The PDK used here is IHP SG13G2 with a modified .lib file: the timing, capacitance and power values were changed, while the .lef, .gds and wire RC files are unchanged. All results below are for the modified .lib, and differ from what the original PDK gives.

===== config.mk =====
export PLATFORM = ihp-sg13g2
export DESIGN_NAME = dptr_multiciclo
export DESIGN_NICKNAME = d
export VERILOG_FILES = /design/src/rtl/dptr_multiciclo.sv
export SDC_FILE = /design/constraint.sdc
export NUM_CORES = 2
export LEC_CHECK = 0
export BUFFER_PORTS_ARGS = -buffer_cell sg13g2_buf_4
export CAP_MARGIN = 25
export CORE_UTILIZATION = 47
export CTS_CLUSTER_DIAMETER = 100
export DETAILED_ROUTE_END_ITERATION = 12
export LIB_FILES = /design/modified/sg13g2_stdcell_typ_1p20V_25C.lib
export PLACE_DENSITY = 0.71
export SYNTH_ARGS = -nofsm -noshare
export SYNTH_HDL_FRONTEND = slang
export SYNTH_SLANG_ARGS = --single-unit

===== constraint.sdc =====
create_clock -name clk -period 7.9 [get_ports clk]
set_clock_uncertainty 0.05 [all_clocks]
set_input_delay 2.37 -clock clk [delete_from_list [all_inputs] [get_ports clk]]
set_output_delay 2.37 -clock clk [all_outputs]
set_load 0.02 [all_outputs]

===== src/rtl/dptr_multiciclo.sv =====
// ---------------------------------------------------------------------------
// dptr_multiciclo: multi-cycle datapath, shared ALU, FETCH/DECODE/EXEC/MEM/WB
// Revision: 1.0
// ---------------------------------------------------------------------------
`default_nettype none

module dptr_multiciclo #(
  parameter int                DATA_W   = 32,
  parameter int                NREGS    = 32,
  parameter logic [DATA_W-1:0] RESET_PC = '0,
  parameter int                CNT_W    = 16
) (
  input  logic              clk,
  input  logic              rst_n,
  output logic              instr_req,
  output logic [DATA_W-1:0] instr_addr,
  input  logic [31:0]       instr_rdata,
  input  logic              instr_valid,
  output logic              data_req,
  output logic              data_we,
  output logic [DATA_W-1:0] data_addr,
  output logic [DATA_W-1:0] data_wdata,
  input  logic [DATA_W-1:0] data_rdata,
  input  logic              data_valid,
  output logic              zf,
  output logic              halted,
  output logic              illegal,
  output logic [CNT_W-1:0]  retired
);

  localparam int RA_W = $clog2(NREGS);

  localparam logic [5:0] OP_RTYPE = 6'b000000;
  localparam logic [5:0] OP_ADDI  = 6'b001000;
  localparam logic [5:0] OP_LW    = 6'b100011;
  localparam logic [5:0] OP_SW    = 6'b101011;
  localparam logic [5:0] OP_BEQ   = 6'b000100;
  localparam logic [5:0] OP_HALT  = 6'b111111;

  localparam logic [5:0] FN_NOP = 6'b000000;
  localparam logic [5:0] FN_ADD = 6'b100000;
  localparam logic [5:0] FN_SUB = 6'b100010;
  localparam logic [5:0] FN_AND = 6'b100100;
  localparam logic [5:0] FN_OR  = 6'b100101;
  localparam logic [5:0] FN_SLT = 6'b101010;

  typedef enum logic [2:0] {
    S_IDLE, S_FETCH, S_DECODE, S_EXEC, S_MEM, S_WB, S_HALT
  } state_t;

  state_t state, state_nxt;
  logic   retire;

  logic [DATA_W-1:0] pc, a, b, imm, alu_out, mdr;
  logic [31:0]       ir;
  logic [DATA_W-1:0] rf [NREGS];

  logic [5:0] op, funct;
  logic [4:0] rs, rt, rd;
  assign op    = ir[31:26];
  assign rs    = ir[25:21];
  assign rt    = ir[20:16];
  assign rd    = ir[15:11];
  assign funct = ir[5:0];

  logic is_rtype, is_addi, is_lw, is_sw, is_beq, is_halt, r_legal, legal;
  assign is_rtype = (op == OP_RTYPE);
  assign is_addi  = (op == OP_ADDI);
  assign is_lw    = (op == OP_LW);
  assign is_sw    = (op == OP_SW);
  assign is_beq   = (op == OP_BEQ);
  assign is_halt  = (op == OP_HALT);
  assign r_legal  = (funct == FN_ADD) || (funct == FN_SUB) || (funct == FN_AND) ||
                    (funct == FN_OR)  || (funct == FN_SLT) ||
                    ((funct == FN_NOP) && (rd == 5'd0));
  assign legal    = (is_rtype && r_legal) || is_addi || is_lw || is_sw || is_beq;

  logic unused_ir_bits;
  assign unused_ir_bits = ^{ir[10:6], rs, rt, rd};

  logic [DATA_W-1:0] rs_val, rt_val, imm_ext, op2, alu_res, pc_plus4, branch_tgt, wb_val;
  logic [RA_W-1:0]   wb_idx;

  assign rs_val   = (rs[RA_W-1:0] == '0) ? '0 : rf[rs[RA_W-1:0]];
  assign rt_val   = (rt[RA_W-1:0] == '0) ? '0 : rf[rt[RA_W-1:0]];
  assign imm_ext  = {{(DATA_W-16){ir[15]}}, ir[15:0]};
  assign pc_plus4 = pc + DATA_W'(4);
  assign branch_tgt = pc_plus4 + (imm << 2);
  assign op2      = (is_rtype || is_beq) ? b : imm;
  assign wb_idx   = is_rtype ? rd[RA_W-1:0] : rt[RA_W-1:0];
  assign wb_val   = is_lw ? mdr : alu_out;

  // Address arithmetic shares the adder; beq compares by subtraction.
  always_comb begin
    alu_res = a + op2;
    if (is_beq) begin
      alu_res = a - op2;
    end else if (is_rtype) begin
      case (funct)
        FN_SUB:  alu_res = a - op2;
        FN_AND:  alu_res = a & op2;
        FN_OR:   alu_res = a | op2;
        FN_SLT:  alu_res = {{(DATA_W-1){1'b0}}, ($signed(a) < $signed(op2))};
        default: alu_res = a + op2;
      endcase
    end
  end

  always_ff @(posedge clk or negedge rst_n) begin
    if (!rst_n) state <= S_IDLE;
    else        state <= state_nxt;
  end

  always_comb begin
    state_nxt = state;
    retire    = 1'b0;
    case (state)
      S_IDLE:  state_nxt = S_FETCH;
      S_FETCH: if (instr_valid) state_nxt = S_DECODE;
      S_DECODE: begin
        if (is_halt) begin
          state_nxt = S_HALT;
        end else if (!legal) begin
          state_nxt = S_FETCH;
          retire    = 1'b1;
        end else begin
          state_nxt = S_EXEC;
        end
      end
      S_EXEC: begin
        if (is_beq) begin
          state_nxt = S_FETCH;
          retire    = 1'b1;
        end else if (is_lw || is_sw) begin
          state_nxt = S_MEM;
        end else begin
          state_nxt = S_WB;
        end
      end
      S_MEM: begin
        if (data_valid) begin
          if (is_lw) begin
            state_nxt = S_WB;
          end else begin
            state_nxt = S_FETCH;
            retire    = 1'b1;
          end
        end
      end
      S_WB: begin
        state_nxt = S_FETCH;
        retire    = 1'b1;
      end
      S_HALT:  state_nxt = S_HALT;
      default: state_nxt = S_IDLE;
    endcase
  end

  always_ff @(posedge clk or negedge rst_n) begin
    if (!rst_n) begin
      pc      <= RESET_PC;
      ir      <= '0;
      a       <= '0;
      b       <= '0;
      imm     <= '0;
      alu_out <= '0;
      mdr     <= '0;
      zf      <= 1'b0;
      retired <= '0;
      for (int i = 0; i < NREGS; i++) rf[i] <= '0;
    end else begin
      if (retire) retired <= retired + 1'b1;
      case (state)
        S_FETCH: if (instr_valid) ir <= instr_rdata;
        S_DECODE: begin
          a   <= rs_val;
          b   <= rt_val;
          imm <= imm_ext;
          if (!legal && !is_halt) pc <= pc_plus4;
        end
        S_EXEC: begin
          alu_out <= alu_res;
          zf      <= (alu_res == '0);
          if (is_beq) pc <= (alu_res == '0) ? branch_tgt : pc_plus4;
        end
        S_MEM: begin
          if (data_valid) begin
            if (is_lw) mdr <= data_rdata;
            else       pc  <= pc_plus4;
          end
        end
        S_WB: begin
          if (wb_idx != '0) rf[wb_idx] <= wb_val;
          pc <= pc_plus4;
        end
        default: ;
      endcase
    end
  end

  // Requests decode straight from state so an async reset drops them at once.
  assign instr_req  = (state == S_FETCH);
  assign instr_addr = pc;
  assign data_req   = (state == S_MEM);
  assign data_we    = (state == S_MEM) && is_sw;
  assign data_addr  = alu_out;
  assign data_wdata = b;
  assign halted     = (state == S_HALT);
  assign illegal    = (state == S_DECODE) && !legal && !is_halt;

endmodule

`default_nettype wire


===== ihp-sg13g2_excerpts/config.mk =====
# Excerpt of ihp-sg13g2/config.mk
# The design's config.mk overrides what is set with ?=.
export DONT_USE_CELLS += \
sg13g2_lgcp_1 \
sg13g2_sighold \
sg13g2_slgcp_1 \
sg13g2_dfrbp_2
export IO_PLACER_V ?= Metal2
export IO_PLACER_H ?= Metal3
export MIN_ROUTING_LAYER    ?= Metal2
export MAX_ROUTING_LAYER    ?= Metal5

===== ihp-sg13g2_excerpts/tech.lef =====
# Excerpt of ihp-sg13g2/lef/sg13g2_tech.lef
LAYER Metal2
  TYPE ROUTING ;
  DIRECTION VERTICAL ;
  PITCH 0.48 ;
  WIDTH 0.20 ;
END Metal2
LAYER Metal3
  TYPE ROUTING ;
  DIRECTION HORIZONTAL ;
  PITCH 0.42 ;
  WIDTH 0.20 ;
END Metal3
LAYER Metal4
  TYPE ROUTING ;
  DIRECTION VERTICAL ;
  PITCH 0.48 ;
  WIDTH 0.20 ;
END Metal4
LAYER Metal5
  TYPE ROUTING ;
  DIRECTION HORIZONTAL ;
  PITCH 0.42 ;
  WIDTH 0.20 ;
END Metal5
# Excerpt of ihp-sg13g2/lef/sg13g2_stdcell.lef
SITE CoreSite
  CLASS CORE ;
  SIZE 0.48 BY 3.78 ;
END CoreSite

===== ihp-sg13g2_excerpts/setRC.tcl =====
# Excerpt of ihp-sg13g2/setRC.tcl
# kohm/um and pF/um, for estimates until the routed wires are extracted.
set_layer_rc -layer Metal2 -resistance 2.53519E-03 -capacitance 1.69121E-04
set_layer_rc -layer Metal3 -resistance 1.54329E-03 -capacitance 1.82832E-04
set_layer_rc -layer Metal4 -resistance 6.31424E-04 -capacitance 1.66454E-04
set_layer_rc -layer Metal5 -resistance 6.84051E-04 -capacitance 8.57431E-05
set_wire_rc -signal -resistance 2.07259E-03 -capacitance 1.73072E-04
set_wire_rc -clock -resistance 2.48603E-03 -capacitance 1.44812E-04

===== ihp-sg13g2_excerpts/modified/cells.lib =====
/* modified .lib (not the original values) */
/* Excerpt of the modified library that the flow read. Cells: for some kinds of gate, the type with
   the most instances after synthesis. Some cells of the worst setup path after layout are included.
   Some of that path's arcs have their delay table, with only the index points near the path's slews
   and loads. Of an arc's conditions, only those that set its delay on the path are kept. The other
   tables are samples, cut to their first index points. Other cells, attributes and tables are
   omitted. */
/* /design/modified/sg13g2_stdcell_typ_1p20V_25C.lib (modified) */
library (sg13g2_stdcell_typ_1p20V_25C) {
  delay_model : table_lookup;
  capacitive_load_unit (1,pf);
  leakage_power_unit : "1pW";
  time_unit : "1ns";
  voltage_unit : "1V";
  input_threshold_pct_fall : 50;
  input_threshold_pct_rise : 50;
  nom_voltage : 1.2;
  output_threshold_pct_fall : 50;
  output_threshold_pct_rise : 50;
  slew_lower_threshold_pct_fall : 20;
  slew_lower_threshold_pct_rise : 20;
  slew_upper_threshold_pct_fall : 80;
  slew_upper_threshold_pct_rise : 80;
  power_lut_template (POWER_7x7ds1) {
    variable_1 : input_transition_time;
    variable_2 : total_output_net_capacitance;
  }
  lu_table_template (TIMING_DELAY_7x7ds1) {
    variable_1 : input_net_transition;
    variable_2 : total_output_net_capacitance;
  }
  power_lut_template (passive_POWER_7x1ds1) {
    variable_1 : input_transition_time;
  }
  cell (sg13g2_a21oi_1) {
    area : 9.072;
    cell_leakage_power : 93.8711;
    pin (Y) {
      direction : "output";
      function : "!((A1*A2)+B1)";
    }
    pin (A1) {
      direction : "input";
      capacitance : 0.00412907;
    }
    pin (A2) {
      direction : "input";
      capacitance : 0.0041778;
    }
    pin (B1) {
      direction : "input";
      capacitance : 0.00394326;
    }
  }
  cell (sg13g2_a221oi_1) {
    area : 14.5152;
    pin (Y) {
      direction : "output";
      function : "!((A1*A2)+(B1*B2)+C1)";
      timing () {
        related_pin : "B1";
        timing_sense : negative_unate;
        timing_type : combinational;
        when : "(A1 * !A2 * B2 * !C1)";
        cell_rise (TIMING_DELAY_7x7ds1) {
          index_1 ("0.0966, 0.174, 0.3294");
          index_2 ("0.001, 0.0234, 0.039");
          values ( \
            "0.181936, 0.485666, 0.691512", \
            "0.210963, 0.524356, 0.73072", \
            "0.253208, 0.599397, 0.809994" \
          );
        }
      }
    }
    pin (A1) {
      direction : "input";
      capacitance : 0.00406417;
    }
    pin (A2) {
      direction : "input";
      capacitance : 0.00411338;
    }
    pin (B1) {
      direction : "input";
      capacitance : 0.00400661;
    }
    pin (B2) {
      direction : "input";
      capacitance : 0.00413821;
    }
    pin (C1) {
      direction : "input";
      capacitance : 0.00391258;
    }
  }
  cell (sg13g2_and2_1) {
    area : 9.072;
    cell_leakage_power : 116.969;
    pin (X) {
      direction : "output";
      function : "(A*B)";
      timing () {
        related_pin : "A";
        timing_sense : positive_unate;
        timing_type : combinational;
        cell_rise (TIMING_DELAY_7x7ds1) {
          index_1 ("0.3294, 0.6408");
          index_2 ("0.039, 0.0648");
          values ( \
            "0.327887, 0.415739", \
            "0.385654, 0.47317" \
          );
        }
      }
    }
    pin (A) {
      direction : "input";
      capacitance : 0.00391554;
    }
    pin (B) {
      direction : "input";
      capacitance : 0.00390562;
    }
  }
  cell (sg13g2_buf_1) {
    area : 7.2576;
    cell_leakage_power : 49.6426;
    pin (X) {
      direction : "output";
      function : "A";
    }
    pin (A) {
      direction : "input";
      capacitance : 0.00330455;
    }
  }
  cell (sg13g2_buf_2) {
    area : 9.072;
    pin (X) {
      direction : "output";
      function : "A";
      timing () {
        related_pin : "A";
        timing_sense : positive_unate;
        timing_type : combinational;
        cell_fall (TIMING_DELAY_7x7ds1) {
          index_1 ("0.0966, 0.174");
          index_2 ("0.001, 0.0468");
          values ( \
            "0.185898, 0.305885", \
            "0.231458, 0.355082" \
          );
        }
      }
    }
    pin (A) {
      direction : "input";
      capacitance : 0.00382412;
    }
  }
  cell (sg13g2_dfrbpq_1) {
    area : 48.9888;
    cell_leakage_power : 459.464;
    pin (Q) {
      direction : "output";
      function : "IQ";
      timing () {
        related_pin : "CLK";
        timing_sense : non_unate;
        timing_type : rising_edge;
        cell_fall (TIMING_DELAY_7x7ds1) {
          index_1 ("0.0186, 0.0966");
          index_2 ("0.0234, 0.039");
          values ( \
            "0.353409, 0.411905", \
            "0.417182, 0.475909" \
          );
        }
      }
    }
    pin (CLK) {
      direction : "input";
      capacitance : 0.00379446;
      internal_power () {
        rise_power (passive_POWER_7x1ds1) {
          index_1 ("0.0186, 0.0966, 0.174");
          values ( \
            "0.00596527, 0.00575667, 0.00577093" \
          );
        }
      }
    }
    pin (D) {
      direction : "input";
      capacitance : 0.00194488;
    }
    pin (RESET_B) {
      direction : "input";
      capacitance : 0.00696872;
    }
    ff (IQ,IQN) {
      clear : "RESET_B'";
      clocked_on : "CLK";
      next_state : "D";
    }
  }
  cell (sg13g2_inv_1) {
    area : 5.4432;
    cell_leakage_power : 37.8019;
    pin (Y) {
      direction : "output";
      function : "!(A)";
      timing () {
        related_pin : "A";
        timing_sense : negative_unate;
        timing_type : combinational;
        cell_rise (TIMING_DELAY_7x7ds1) {
          index_1 ("0.0186, 0.0966");
          index_2 ("0.001, 0.0234");
          values ( \
            "0.027968, 0.11546", \
            "0.0541734, 0.173235" \
          );
        }
      }
    }
    pin (A) {
      direction : "input";
      capacitance : 0.00335492;
    }
  }
  cell (sg13g2_mux4_1) {
    area : 38.1024;
    cell_leakage_power : 404.528;
    pin (X) {
      direction : "output";
      function : "(A0*(!S0*!S1))+(A1*(S0*!S1))+(A2*(!S0*S1))+(A3*(S0*S1))";
      timing () {
        related_pin : "A0";
        timing_sense : positive_unate;
        timing_type : combinational;
        cell_rise (TIMING_DELAY_7x7ds1) {
          index_1 ("0.0186, 0.0966, 0.174");
          index_2 ("0.001, 0.0234");
          values ( \
            "0.19799, 0.312732", \
            "0.245442, 0.360379", \
            "0.285124, 0.401426" \
          );
        }
      }
      internal_power () {
        related_pin : "S1";
        rise_power (POWER_7x7ds1) {
          index_1 ("0.0186, 0.0966, 0.174");
          index_2 ("0.001, 0.0234, 0.039");
          values ( \
            "0.00453625, 0.00471876, 0.00474664", \
            "0.00471522, 0.00493628, 0.0049508", \
            "0.00488111, 0.00504831, 0.00509223" \
          );
        }
      }
    }
    pin (A0) {
      direction : "input";
      capacitance : 0.0035893;
    }
    pin (A1) {
      direction : "input";
      capacitance : 0.00356006;
    }
    pin (A2) {
      direction : "input";
      capacitance : 0.00358755;
    }
    pin (A3) {
      direction : "input";
      capacitance : 0.00366722;
    }
    pin (S0) {
      direction : "input";
      capacitance : 0.0106409;
    }
    pin (S1) {
      direction : "input";
      capacitance : 0.00647328;
    }
  }
  cell (sg13g2_nand2_1) {
    area : 7.2576;
    cell_leakage_power : 71.4961;
    pin (Y) {
      direction : "output";
      function : "!(A*B)";
    }
    pin (A) {
      direction : "input";
      capacitance : 0.00383829;
    }
    pin (B) {
      direction : "input";
      capacitance : 0.0039609;
    }
  }
  cell (sg13g2_nand4_1) {
    area : 10.8864;
    pin (Y) {
      direction : "output";
      function : "!(A*B*C*D)";
      timing () {
        related_pin : "D";
        timing_sense : negative_unate;
        timing_type : combinational;
        cell_fall (TIMING_DELAY_7x7ds1) {
          index_1 ("0.3294, 0.6408");
          index_2 ("0.001, 0.0234, 0.039");
          values ( \
            "0.161639, 0.375256, 0.509401", \
            "0.198892, 0.44772, 0.591057" \
          );
        }
      }
    }
    pin (A) {
      direction : "input";
      capacitance : 0.00381847;
    }
    pin (B) {
      direction : "input";
      capacitance : 0.00400375;
    }
    pin (C) {
      direction : "input";
      capacitance : 0.00402866;
    }
    pin (D) {
      direction : "input";
      capacitance : 0.00398912;
    }
  }
  cell (sg13g2_nor2_1) {
    area : 7.2576;
    cell_leakage_power : 60.5342;
    pin (Y) {
      direction : "output";
      function : "!(A+B)";
    }
    pin (A) {
      direction : "input";
      capacitance : 0.00419614;
    }
    pin (B) {
      direction : "input";
      capacitance : 0.0040283;
    }
  }
  cell (sg13g2_nor4_1) {
    area : 10.8864;
    pin (Y) {
      direction : "output";
      function : "!(A+B+C+D)";
      timing () {
        related_pin : "C";
        timing_sense : negative_unate;
        timing_type : combinational;
        cell_rise (TIMING_DELAY_7x7ds1) {
          index_1 ("0.0186, 0.0966, 0.174, 0.3294");
          index_2 ("0.001, 0.0234, 0.039");
          values ( \
            "0.154258, 0.575986, 0.865619", \
            "0.192074, 0.616811, 0.907448", \
            "0.218904, 0.655491, 0.946354", \
            "0.257956, 0.733504, 1.02725" \
          );
        }
      }
    }
    pin (A) {
      direction : "input";
      capacitance : 0.00412171;
    }
    pin (B) {
      direction : "input";
      capacitance : 0.00414414;
    }
    pin (C) {
      direction : "input";
      capacitance : 0.00410182;
    }
    pin (D) {
      direction : "input";
      capacitance : 0.00390897;
    }
  }
  cell (sg13g2_o21ai_1) {
    area : 9.072;
    cell_leakage_power : 106.378;
    pin (Y) {
      direction : "output";
      function : "!((A1+A2)*B1)";
      timing () {
        related_pin : "A2";
        timing_sense : negative_unate;
        timing_type : combinational;
        cell_fall (TIMING_DELAY_7x7ds1) {
          index_1 ("0.3294, 0.6408");
          index_2 ("0.001, 0.0234");
          values ( \
            "0.150804, 0.407829", \
            "0.176861, 0.5251" \
          );
        }
      }
      internal_power () {
        related_pin : "B1";
        rise_power (POWER_7x7ds1) {
          index_1 ("0.0186, 0.0966, 0.174");
          index_2 ("0.001, 0.0234, 0.039");
          values ( \
            "0.00124282, 0.0016197, 0.00161411", \
            "0.00113027, 0.00144649, 0.00147509", \
            "0.00123908, 0.00134034, 0.0014404" \
          );
        }
      }
    }
    pin (A1) {
      direction : "input";
      capacitance : 0.00461902;
    }
    pin (A2) {
      direction : "input";
      capacitance : 0.00457662;
    }
    pin (B1) {
      direction : "input";
      capacitance : 0.00439719;
    }
  }
  cell (sg13g2_or2_1) {
    area : 9.072;
    cell_leakage_power : 55.1496;
    pin (X) {
      direction : "output";
      function : "(A+B)";
      timing () {
        related_pin : "A";
        timing_sense : positive_unate;
        timing_type : combinational;
        cell_rise (TIMING_DELAY_7x7ds1) {
          index_1 ("0.0186, 0.0966");
          index_2 ("0.001, 0.0234, 0.039");
          values ( \
            "0.082859, 0.179841, 0.243688", \
            "0.13749, 0.235241, 0.299166" \
          );
        }
      }
    }
    pin (A) {
      direction : "input";
      capacitance : 0.00338219;
    }
    pin (B) {
      direction : "input";
      capacitance : 0.00314705;
    }
  }
  cell (sg13g2_tielo) {
    area : 7.2576;
    cell_leakage_power : 56.691;
    pin (L_LO) {
      direction : "output";
      function : "0";
    }
  }
  cell (sg13g2_xnor2_1) {
    area : 14.5152;
    cell_leakage_power : 179.186;
    pin (Y) {
      direction : "output";
      function : "!(A^B)";
    }
    pin (A) {
      direction : "input";
      capacitance : 0.00590288;
    }
    pin (B) {
      direction : "input";
      capacitance : 0.00534273;
    }
  }
  cell (sg13g2_xor2_1) {
    area : 14.5152;
    pin (X) {
      direction : "output";
      function : "(A^B)";
      timing () {
        related_pin : "B";
        timing_sense : positive_unate;
        timing_type : combinational;
        when : "!A";
        cell_fall (TIMING_DELAY_7x7ds1) {
          index_1 ("0.0966, 0.174, 0.3294");
          index_2 ("0.001, 0.0234");
          values ( \
            "0.131248, 0.204205", \
            "0.156117, 0.230909", \
            "0.191373, 0.269816" \
          );
        }
      }
    }
    pin (A) {
      direction : "input";
      capacitance : 0.00603253;
    }
    pin (B) {
      direction : "input";
      capacitance : 0.00539239;
    }
  }
}

Results with the modified .lib:
# ---- After elaboration in Yosys (flattened, before gate mapping)
# Cells that the tools add are included.
# Widths: inputs -> output; s select.
dict set report op_classes {
  n_lt_le_gt_ge 5
  add_sub_neg 5
  eq_ne 21
  muxes 37
  bitwise 5
  n_reduce_logical 35
}
# op n
set ops {}
lappend ops {{$bwmux 1024} 1}
lappend ops {{$mux 32} 16}
lappend ops {{$bmux 32 s5} 2}
lappend ops {{$pmux 32 s4} 2}
lappend ops {{$demux 32 s5} 1}
lappend ops {{$add 32x32->32} 2}
lappend ops {{$eq 6x6->1 const B} 8}
lappend ops {{$add 32x3->32 const B} 1}
lappend ops {{$and 32x32->32} 1}
lappend ops {{$logic_not 32->1} 1}
lappend ops {{$lt 32x32->1} 1}
lappend ops {{$or 32x32->32} 1}
lappend ops {{$sub 32x32->32} 1}
lappend ops {{$ge 6x6->1 const B} 3}
lappend ops {{$not 5->6} 3}
lappend ops {{$pmux 3 s6} 1}
lappend ops {{$add 16x1->16 const B} 1}
lappend ops {{$logic_not 5->1} 3}
lappend ops {{$mux 3} 5}
lappend ops {{$logic_not 6->1} 2}
lappend ops {{$logic_or 1x1->1} 11}
lappend ops {{$eq 3x3->1 const B} 3}
lappend ops {{$logic_and 1x1->1} 7}
lappend ops {{$eq 3x2->1 const B} 2}
lappend ops {{18 further kinds} 29}
dict set report word_totals {
  out_inout_bits 118
  register_bits 1252
  inputBits 68
  word_cells 150
}

# ---- Logic depth before layout (Yosys ltp)
dict set report depth {
  depth_word 15
  mapped_depth 28
  depth_no_buf 17
}

# ---- Least setup slack after synthesis
# Ideal clock, no wire load.
dict set report synth_timing {
  kind {reg2reg}
  start {register ir[29]}
  end {register pc[9] (netlist: instr_addr[9])}
  synth_period_minus_slack_ns 6.342
  arrival_ns 6.055
  t_required_ns 7.613
  stages_incl_launch_ff 25
  setup_time_ns 0.237
  path_buffers 9
  setup_slack_ns 1.558
  cell_sequence {dfrbpq_1 -> buf_8 -> or3_1 -> buf_8 -> buf_16 -> o21ai_1 -> buf_4 -> a21oi_2 -> or4_1 -> nor4_2 -> or4_1 -> buf_8 -> a22oi_1 -> nor3_1 -> mux2_1 -> a221oi_1 -> buf_1 -> and4_1 -> buf_2 -> and2_1 -> buf_8 -> buf_16 -> a21oi_2 -> o21ai_1 -> xnor2_1}
}
dict set report synth_via {
  elab_chain_len 11
  elab_cells_between_ends 32
  cone_classes {2 x add/sub; 1 x order compare; 8 x eq/ne; 7 x mux; 2 x bitwise; 12 x reduce/logical}
}
# element line_no
set synth_lines {}
lappend synth_lines {{from (decl)} 55} ;# logic [31:0] ir;
lappend synth_lines {{from (signal assigned)} 174} ;# S_FETCH: if (instr_valid) ir <= instr_rdata;
lappend synth_lines {{$eq 6x3->1 or $logic_not 6->1 (tied branches)} {71, 67}}
lappend synth_lines {{$logic_or 1x1->1} 89} ;# assign op2 = (is_rtype || is_beq) ? b : imm;
lappend synth_lines {{$mux 32} 89}
lappend synth_lines {{$add 32x32->32, or another cell as far along} {95, 104}}
lappend synth_lines {{$pmux 32 s4} 99} ;# case (funct)
lappend synth_lines {{$mux 32} 98} ;# end else if (is_rtype) begin
lappend synth_lines {{$mux 32} 96} ;# if (is_beq) begin
lappend synth_lines {{$logic_not 32->1} 184} ;# if (is_beq) pc <= (alu_res == '0) ? branch_tgt : pc_plus4;
lappend synth_lines {{$mux 32 (2 in series)} 184}
lappend synth_lines {{$pmux 32 s4} 173} ;# case (state)
lappend synth_lines {{to (signal assigned)} 179} ;# if (!legal && !is_halt) pc <= pc_plus4;
lappend synth_lines {{to (signal assigned)} 184}
lappend synth_lines {{to (signal assigned)} 189} ;# else pc <= pc_plus4;
lappend synth_lines {{to (decl)} 54} ;# logic [DATA_W-1:0] pc, a, b, imm, alu_out, mdr;
# Parallel ways exist; a longest one is shown, timed or not. The select of a mux whose other input is x is not followed.
# A chain may end at the register's enable or synchronous reset.

# ---- Final worst setup path
dict set report layout_timing {
  start {register ir[26]}
  end {register pc[12] (netlist: instr_addr[12])}
}
# The elaborated chain is that of the path after synthesis.

# ---- Cells and area after synthesis, for the excerpt's cell types
# lib_cell n area_um2
set synth_cell_usage {}
lappend synth_cell_usage {dfrbpq_1 1218 59668.4}
lappend synth_cell_usage {o21ai_1 856 7765.6}
lappend synth_cell_usage {nand2_1 833 6045.6}
lappend synth_cell_usage {a21oi_1 733 6649.8}
lappend synth_cell_usage {buf_1 690 5007.7}
lappend synth_cell_usage {nor2_1 617 4477.9}
lappend synth_cell_usage {mux4_1 544 20727.7}
lappend synth_cell_usage {inv_1 147 800.2}
lappend synth_cell_usage {buf_2 68 616.9}
lappend synth_cell_usage {xnor2_1 64 929.0}
lappend synth_cell_usage {and2_1 53 480.8}
lappend synth_cell_usage {nand4_1 51 555.2}
lappend synth_cell_usage {a221oi_1 46 667.7}
lappend synth_cell_usage {nor4_1 45 489.9}
lappend synth_cell_usage {or2_1 43 390.1}
lappend synth_cell_usage {xor2_1 36 522.5}
lappend synth_cell_usage {tielo 1 7.3}
lappend synth_cell_usage {{other types (23)} 1030 12994.9}
lappend synth_cell_usage {total 7075 128797.2}

# ---- Slew, load and delay along the final worst setup path
# With extracted wires. A load is pins plus wire; the timer also models wire resistance, so a delay can differ from the table's value at that load.
dict set report layout_path_start {
  kind {reg2reg}
  launch_clk_at_ns 1.0605
}
# lib_cell arc edge_in_out wire_delay_in_ns input_slew_ns fanout load_pF arc_delay_ns
set layout_arcs {}
lappend layout_arcs {dfrbpq_1 {CLK -> Q} {rise -> fall} 0.0000 0.0590 5 0.0292 0.4081}
lappend layout_arcs {nor3_2 {B -> Y} {fall -> rise} 0.0002 0.1605 1 0.0158 0.2717}
lappend layout_arcs {buf_8 {A -> X} {rise -> rise} 0.0002 0.2286 7 0.0625 0.2975}
lappend layout_arcs {buf_1 {A -> X} {rise -> rise} 0.0010 0.0962 6 0.0471 0.4106}
lappend layout_arcs {buf_1 {A -> X} {rise -> rise} 0.0014 0.3758 8 0.0504 0.5428}
lappend layout_arcs {a21oi_1 {A1 -> Y} {rise -> fall} 0.0014 0.4026 2 0.0124 0.3099}
lappend layout_arcs {nor4_1 {A -> Y} {fall -> rise} 0.0001 0.2256 1 0.0060 0.3582}
lappend layout_arcs {a22oi_1 {B1 -> Y} {rise -> fall} 0.0000 0.2830 1 0.0066 0.1953}
lappend layout_arcs {nor3_1 {B -> Y} {fall -> rise} 0.0000 0.1791 3 0.0164 0.4114}
lappend layout_arcs {o21ai_1 {A2 -> Y} {rise -> fall} 0.0002 0.3943 1 0.0057 0.2141}
lappend layout_arcs {a21o_1 {A1 -> X} {fall -> fall} 0.0001 0.1779 3 0.0228 0.3084}
lappend layout_arcs {nor4_1 {C -> Y} {fall -> rise} 0.0004 0.1295 1 0.0084 0.3448}
lappend layout_arcs {a221oi_1 {C1 -> Y} {rise -> fall} 0.0001 0.3294 1 0.0059 0.1642}
lappend layout_arcs {buf_2 {A -> X} {fall -> fall} 0.0001 0.1605 3 0.0262 0.2909}
lappend layout_arcs {xor2_1 {B -> X} {fall -> fall} 0.0006 0.1058 1 0.0060 0.1506}
lappend layout_arcs {a221oi_1 {B1 -> Y} {fall -> rise} 0.0001 0.0984 2 0.0161 0.3875}
lappend layout_arcs {nand4_1 {D -> Y} {rise -> fall} 0.0002 0.4058 1 0.0132 0.2913}
lappend layout_arcs {nor4_2 {A -> Y} {fall -> rise} 0.0002 0.2352 4 0.0240 0.4806}
lappend layout_arcs {and2_1 {A -> X} {rise -> rise} 0.0005 0.4168 7 0.0634 0.4248}
lappend layout_arcs {buf_2 {A -> X} {rise -> rise} 0.0044 0.3242 7 0.0429 0.4234}
lappend layout_arcs {a21oi_1 {A2 -> Y} {rise -> fall} 0.0004 0.1934 1 0.0055 0.1774}
lappend layout_arcs {o21ai_1 {A1 -> Y} {fall -> rise} 0.0000 0.1163 1 0.0065 0.2335}
lappend layout_arcs {xnor2_1 {B -> Y} {rise -> rise} 0.0001 0.1806 1 0.0052 0.1589}
dict set report layout_capture {
  arrival_ns 8.3284
  t_required_ns 8.6686
  setup_slack_ns 0.3402
}

Results with the modified .lib:
==> flow_summary.yaml <==
outcome:
  status: "complete, but fails checks"
  failed_checks: "fanout limit"
place:
  dpl_cell_area_sq_um: 134000
  place.port_buffers: 183
  globalplace.congestion: 0.528
  dp_hpwl_mm: 254
  dpl_worst_slack_ns: -0.0602
  placed_cells: 7640
power_and_ir_drop:
  p_switching_mw: 10.2
  p_per_area_nw_per_um2: 156
  clkPwrFrac_pct: 22.3
  vdd_drop_max_mv: 4.19
  intPower_mw: 12.1
  leakagePower_nw: 8440
  comb_power_share_pct: 44.9
  seq_power_share_pct: 32.8
  netSwitchingFraction_pct: 45.8
clock_tree:
  cts_buffer_depth: 4
  cts_tree: "built"
  cts_root_buffer: "buf_16"
  cts.clk_slew.worst_paths_ns: 0.06
  h-tree-depth: 5
  cts.sinks: 1218
  cts_made_buffers: 203
  clk_latency_ns: 1.10
global_routing:
  antenna_found_initial: 0
  grt_overflow_total: 0
  grt_max_degree: 17
  grt_pass1_vias: 59100
  track_usage_pct: 13.1
  grt_pass1_wl_mm: 478
yosys:
  yosysWarnings: 1
  synthCells: 7075
  syn_avg_cell_area_sq_um: 18.2
  netlist_area_sq_um: 129000
  synth_cell_types: 40
  synth-seq-area-share_pct: 46.3
  ys_ff_latch: 1218
  yosysTopAreaCellShare_pct: 46.3
  synth-main-ff-cell: "dfrbpq_1"
  yosysTopAreaCell: "dfrbpq_1"
  yosys-top-cells-area: "dfrbpq_1 46%, mux4_1 16%, o21ai_1 6.0%, a21oi_1 5.2%, nand2_1 4.7%"
drt:
  num_vias: 61900
  drt-wirelength-per-cell_um: 41.6
  antenna_left: 0
  wl_mm: 328
  route.detailed.drc: 0
  vias_per_cell: 7.86
  dr.pass1.iters: 5
  drt_first_iter_violations: 5447
worst_setup_path:
  cp_data_arrival_time_ns: 8.33
  critPathCaptureType: "flip-flop"
  crit_type: "reg -> reg"
  start_kind: "flip-flop"
  cp.required_ns: 8.67
  worst-path-max-fanout: 8
sta:
  max_freq_ghz: 0.132
  min_period_ns: 7.56
  drv_fanout: 1
  slew_headroom_pct: 42.8
  whs_ns: 0.450
  fin_tns_setup_ns: 0
  setup_ws_ns: 0.340
  final-hold-violation-count: 0
  tightest_slew_ns: 1.43
  layout_worst_path_cycle_share_pct: 95.7
  slew_viol_final: 0
  setup_viol: 0
floorplan:
  io_pins: 186
  dieArea_sq_um: 312000
  n_tap_cell: 0
  initial_core_util_pct: 47.2
  die_width_um: 558
  core-area_sq_um: 273000
  rows: 138
  dieHeight_um: 558
final_layout:
  nNetsFinal: 7932
  drive_above_1_share_pct: 7.05
  antenna_cells: 0
  stdcell_area_sq_um: 144000
  fin_cells: 7873
  area_delta_synth_final_pct: 11.5
  n_fill_cell: 14400
flow_run:
  maxCapViolCount: 0
hold_path:
  hold_path_class: "reg -> reg"
cell usage after synthesis, drive strengths merged, types with 125 or more instances:
| library cell | number |
|---|---|
| inv | 149 |
| nand2 | 837 |
| nor2b | 142 |
| a22oi | 139 |
| nand3 | 125 |
| buf | 813 |
| a21oi | 752 |
| o21ai | 856 |
| mux2 | 193 |
| mux4 | 544 |
| nor2 | 625 |
| dfrbpq | 1218 |
cells by family after synthesis:
| group | Yosys count | synth area share (%) |
|---|---|---|
| mux | 737 | 18.8 |
| xor+xnor | 100 | 1.13 |
| compound gates | 1860 | 13.8 |
| other cells | 1 | 0.00563 |
| buf+inv | 962 | 5.88 |
| flops | 1218 | 46.3 |
| simple gates | 2197 | 14.1 |
state kept, by name, summed over array words and instances, names as in the netlist, 16 cells and up:
signal      flops
rf            992
instr_addr     30
data_addr      32
data_wdata     32
mdr            32
ir             32
retired        16
imm            16
a              32
cell usage in the layout, fill, tap and decap left out, types with 46 or more instances in the layout:
master	instances
dfrbpq_1	1218
nand4_1	51
a22oi_1	139
a21o_1	66
nand3_1	125
nand2b_1	69
nor2_1	617
inv_1	147
xnor2_1	64
a221oi_1	46
o21ai_1	856
nor3_1	85
buf_16	210
mux2_1	192
mux4_1	544
buf_4	191
a21oi_1	733
buf_1	1111
nor2b_1	142
and2_1	53
nand2_1	832
buf_2	78
final timing paths:
| path | startpoint | endpoint | slack (ns) | depth (start not counted) |
|---|---|---|---|---|
| max in group asynchronous | rst_n | rf[328] | 3.55 | 5 |
| setup reg to reg | ir[26] | instr_addr[12] | 0.34 | 22 |
| hold reg to reg | retired[15] | retired[15] | 0.45 | 1 |
| setup / recovery | ir[26] | instr_addr[12] | 0.34 | 22 |
| min in group asynchronous | rst_n | rf[968] | 2.39 | 2 |
| hold / removal | retired[15] | retired[15] | 0.45 | 1 |
stage by stage:
stage | utilization, % | total power [mW]
floorplan | - | 14.3
global placement | 49.0 | 16.9
detailed placement | 49.0 | 17.1
CTS | 52.5 | 22.1
global route | 52.6 | 23.4
finish | 52.6 | 22.4
worst max-delay path, stage by stage (launching register included):
cell	delay, ns
dfrbpq_1	0.41
nor3_2	0.27
buf_8	0.30
buf_1	0.41
buf_1	0.54
a21oi_1	0.31
nor4_1	0.36
a22oi_1	0.20
nor3_1	0.41
o21ai_1	0.21
a21o_1	0.31
nor4_1	0.34
a221oi_1	0.16
buf_2	0.29
xor2_1	0.15
a221oi_1	0.39
nand4_1	0.29
nor4_2	0.48
and2_1	0.42
buf_2	0.42
a21oi_1	0.18
o21ai_1	0.23
xnor2_1	0.16
layer usage:
metal	up-vias	GRT usage [%]	wire (um)
Metal5	-	0.150	1580
Metal3	3102	20.7	144000
Metal1	28500	-	-
Metal2	30200	31.3	156000
Metal4	120	1.20	25200
layout make-up:
class                           count  area [sq um]  share of cell area [%]
Clock buffer                      212          9560                    6.66
Clock inverter                      2          14.5                  0.0101
Inverter                          149           815                   0.567
Multi-Input combinational cell   4894         61600                    42.9
Sequential cell                  1218         59700                    41.6
Tie cell                            2          14.5                  0.0101
Timing Repair Buffer             1396         11900                    8.31
timing repair:
item | 4_1_cts | 5_1_grt
setup endpoints to repair | 7 | 29
setup buffers | 3 | 16
gates resized for setup | 0 | 7
pin swaps | 1 | 10
hold buffers | 0 | 0
hold endpoints to repair | 0 | 0
power by group through the flow:
stage | logic (mW) | registers, mW | clock network, mW
after global routing | 10.7 | 7.49 | 5.19
after CTS | 9.85 | 7.31 | 4.96
final | 10.1 | 7.34 | 4.99
after floorplan | 7.47 | 6.81 | 0
after global placement | 9.61 | 7.29 | 0
after detailed placement | 9.78 | 7.37 | 0
(Power assumes the default switching activity.)
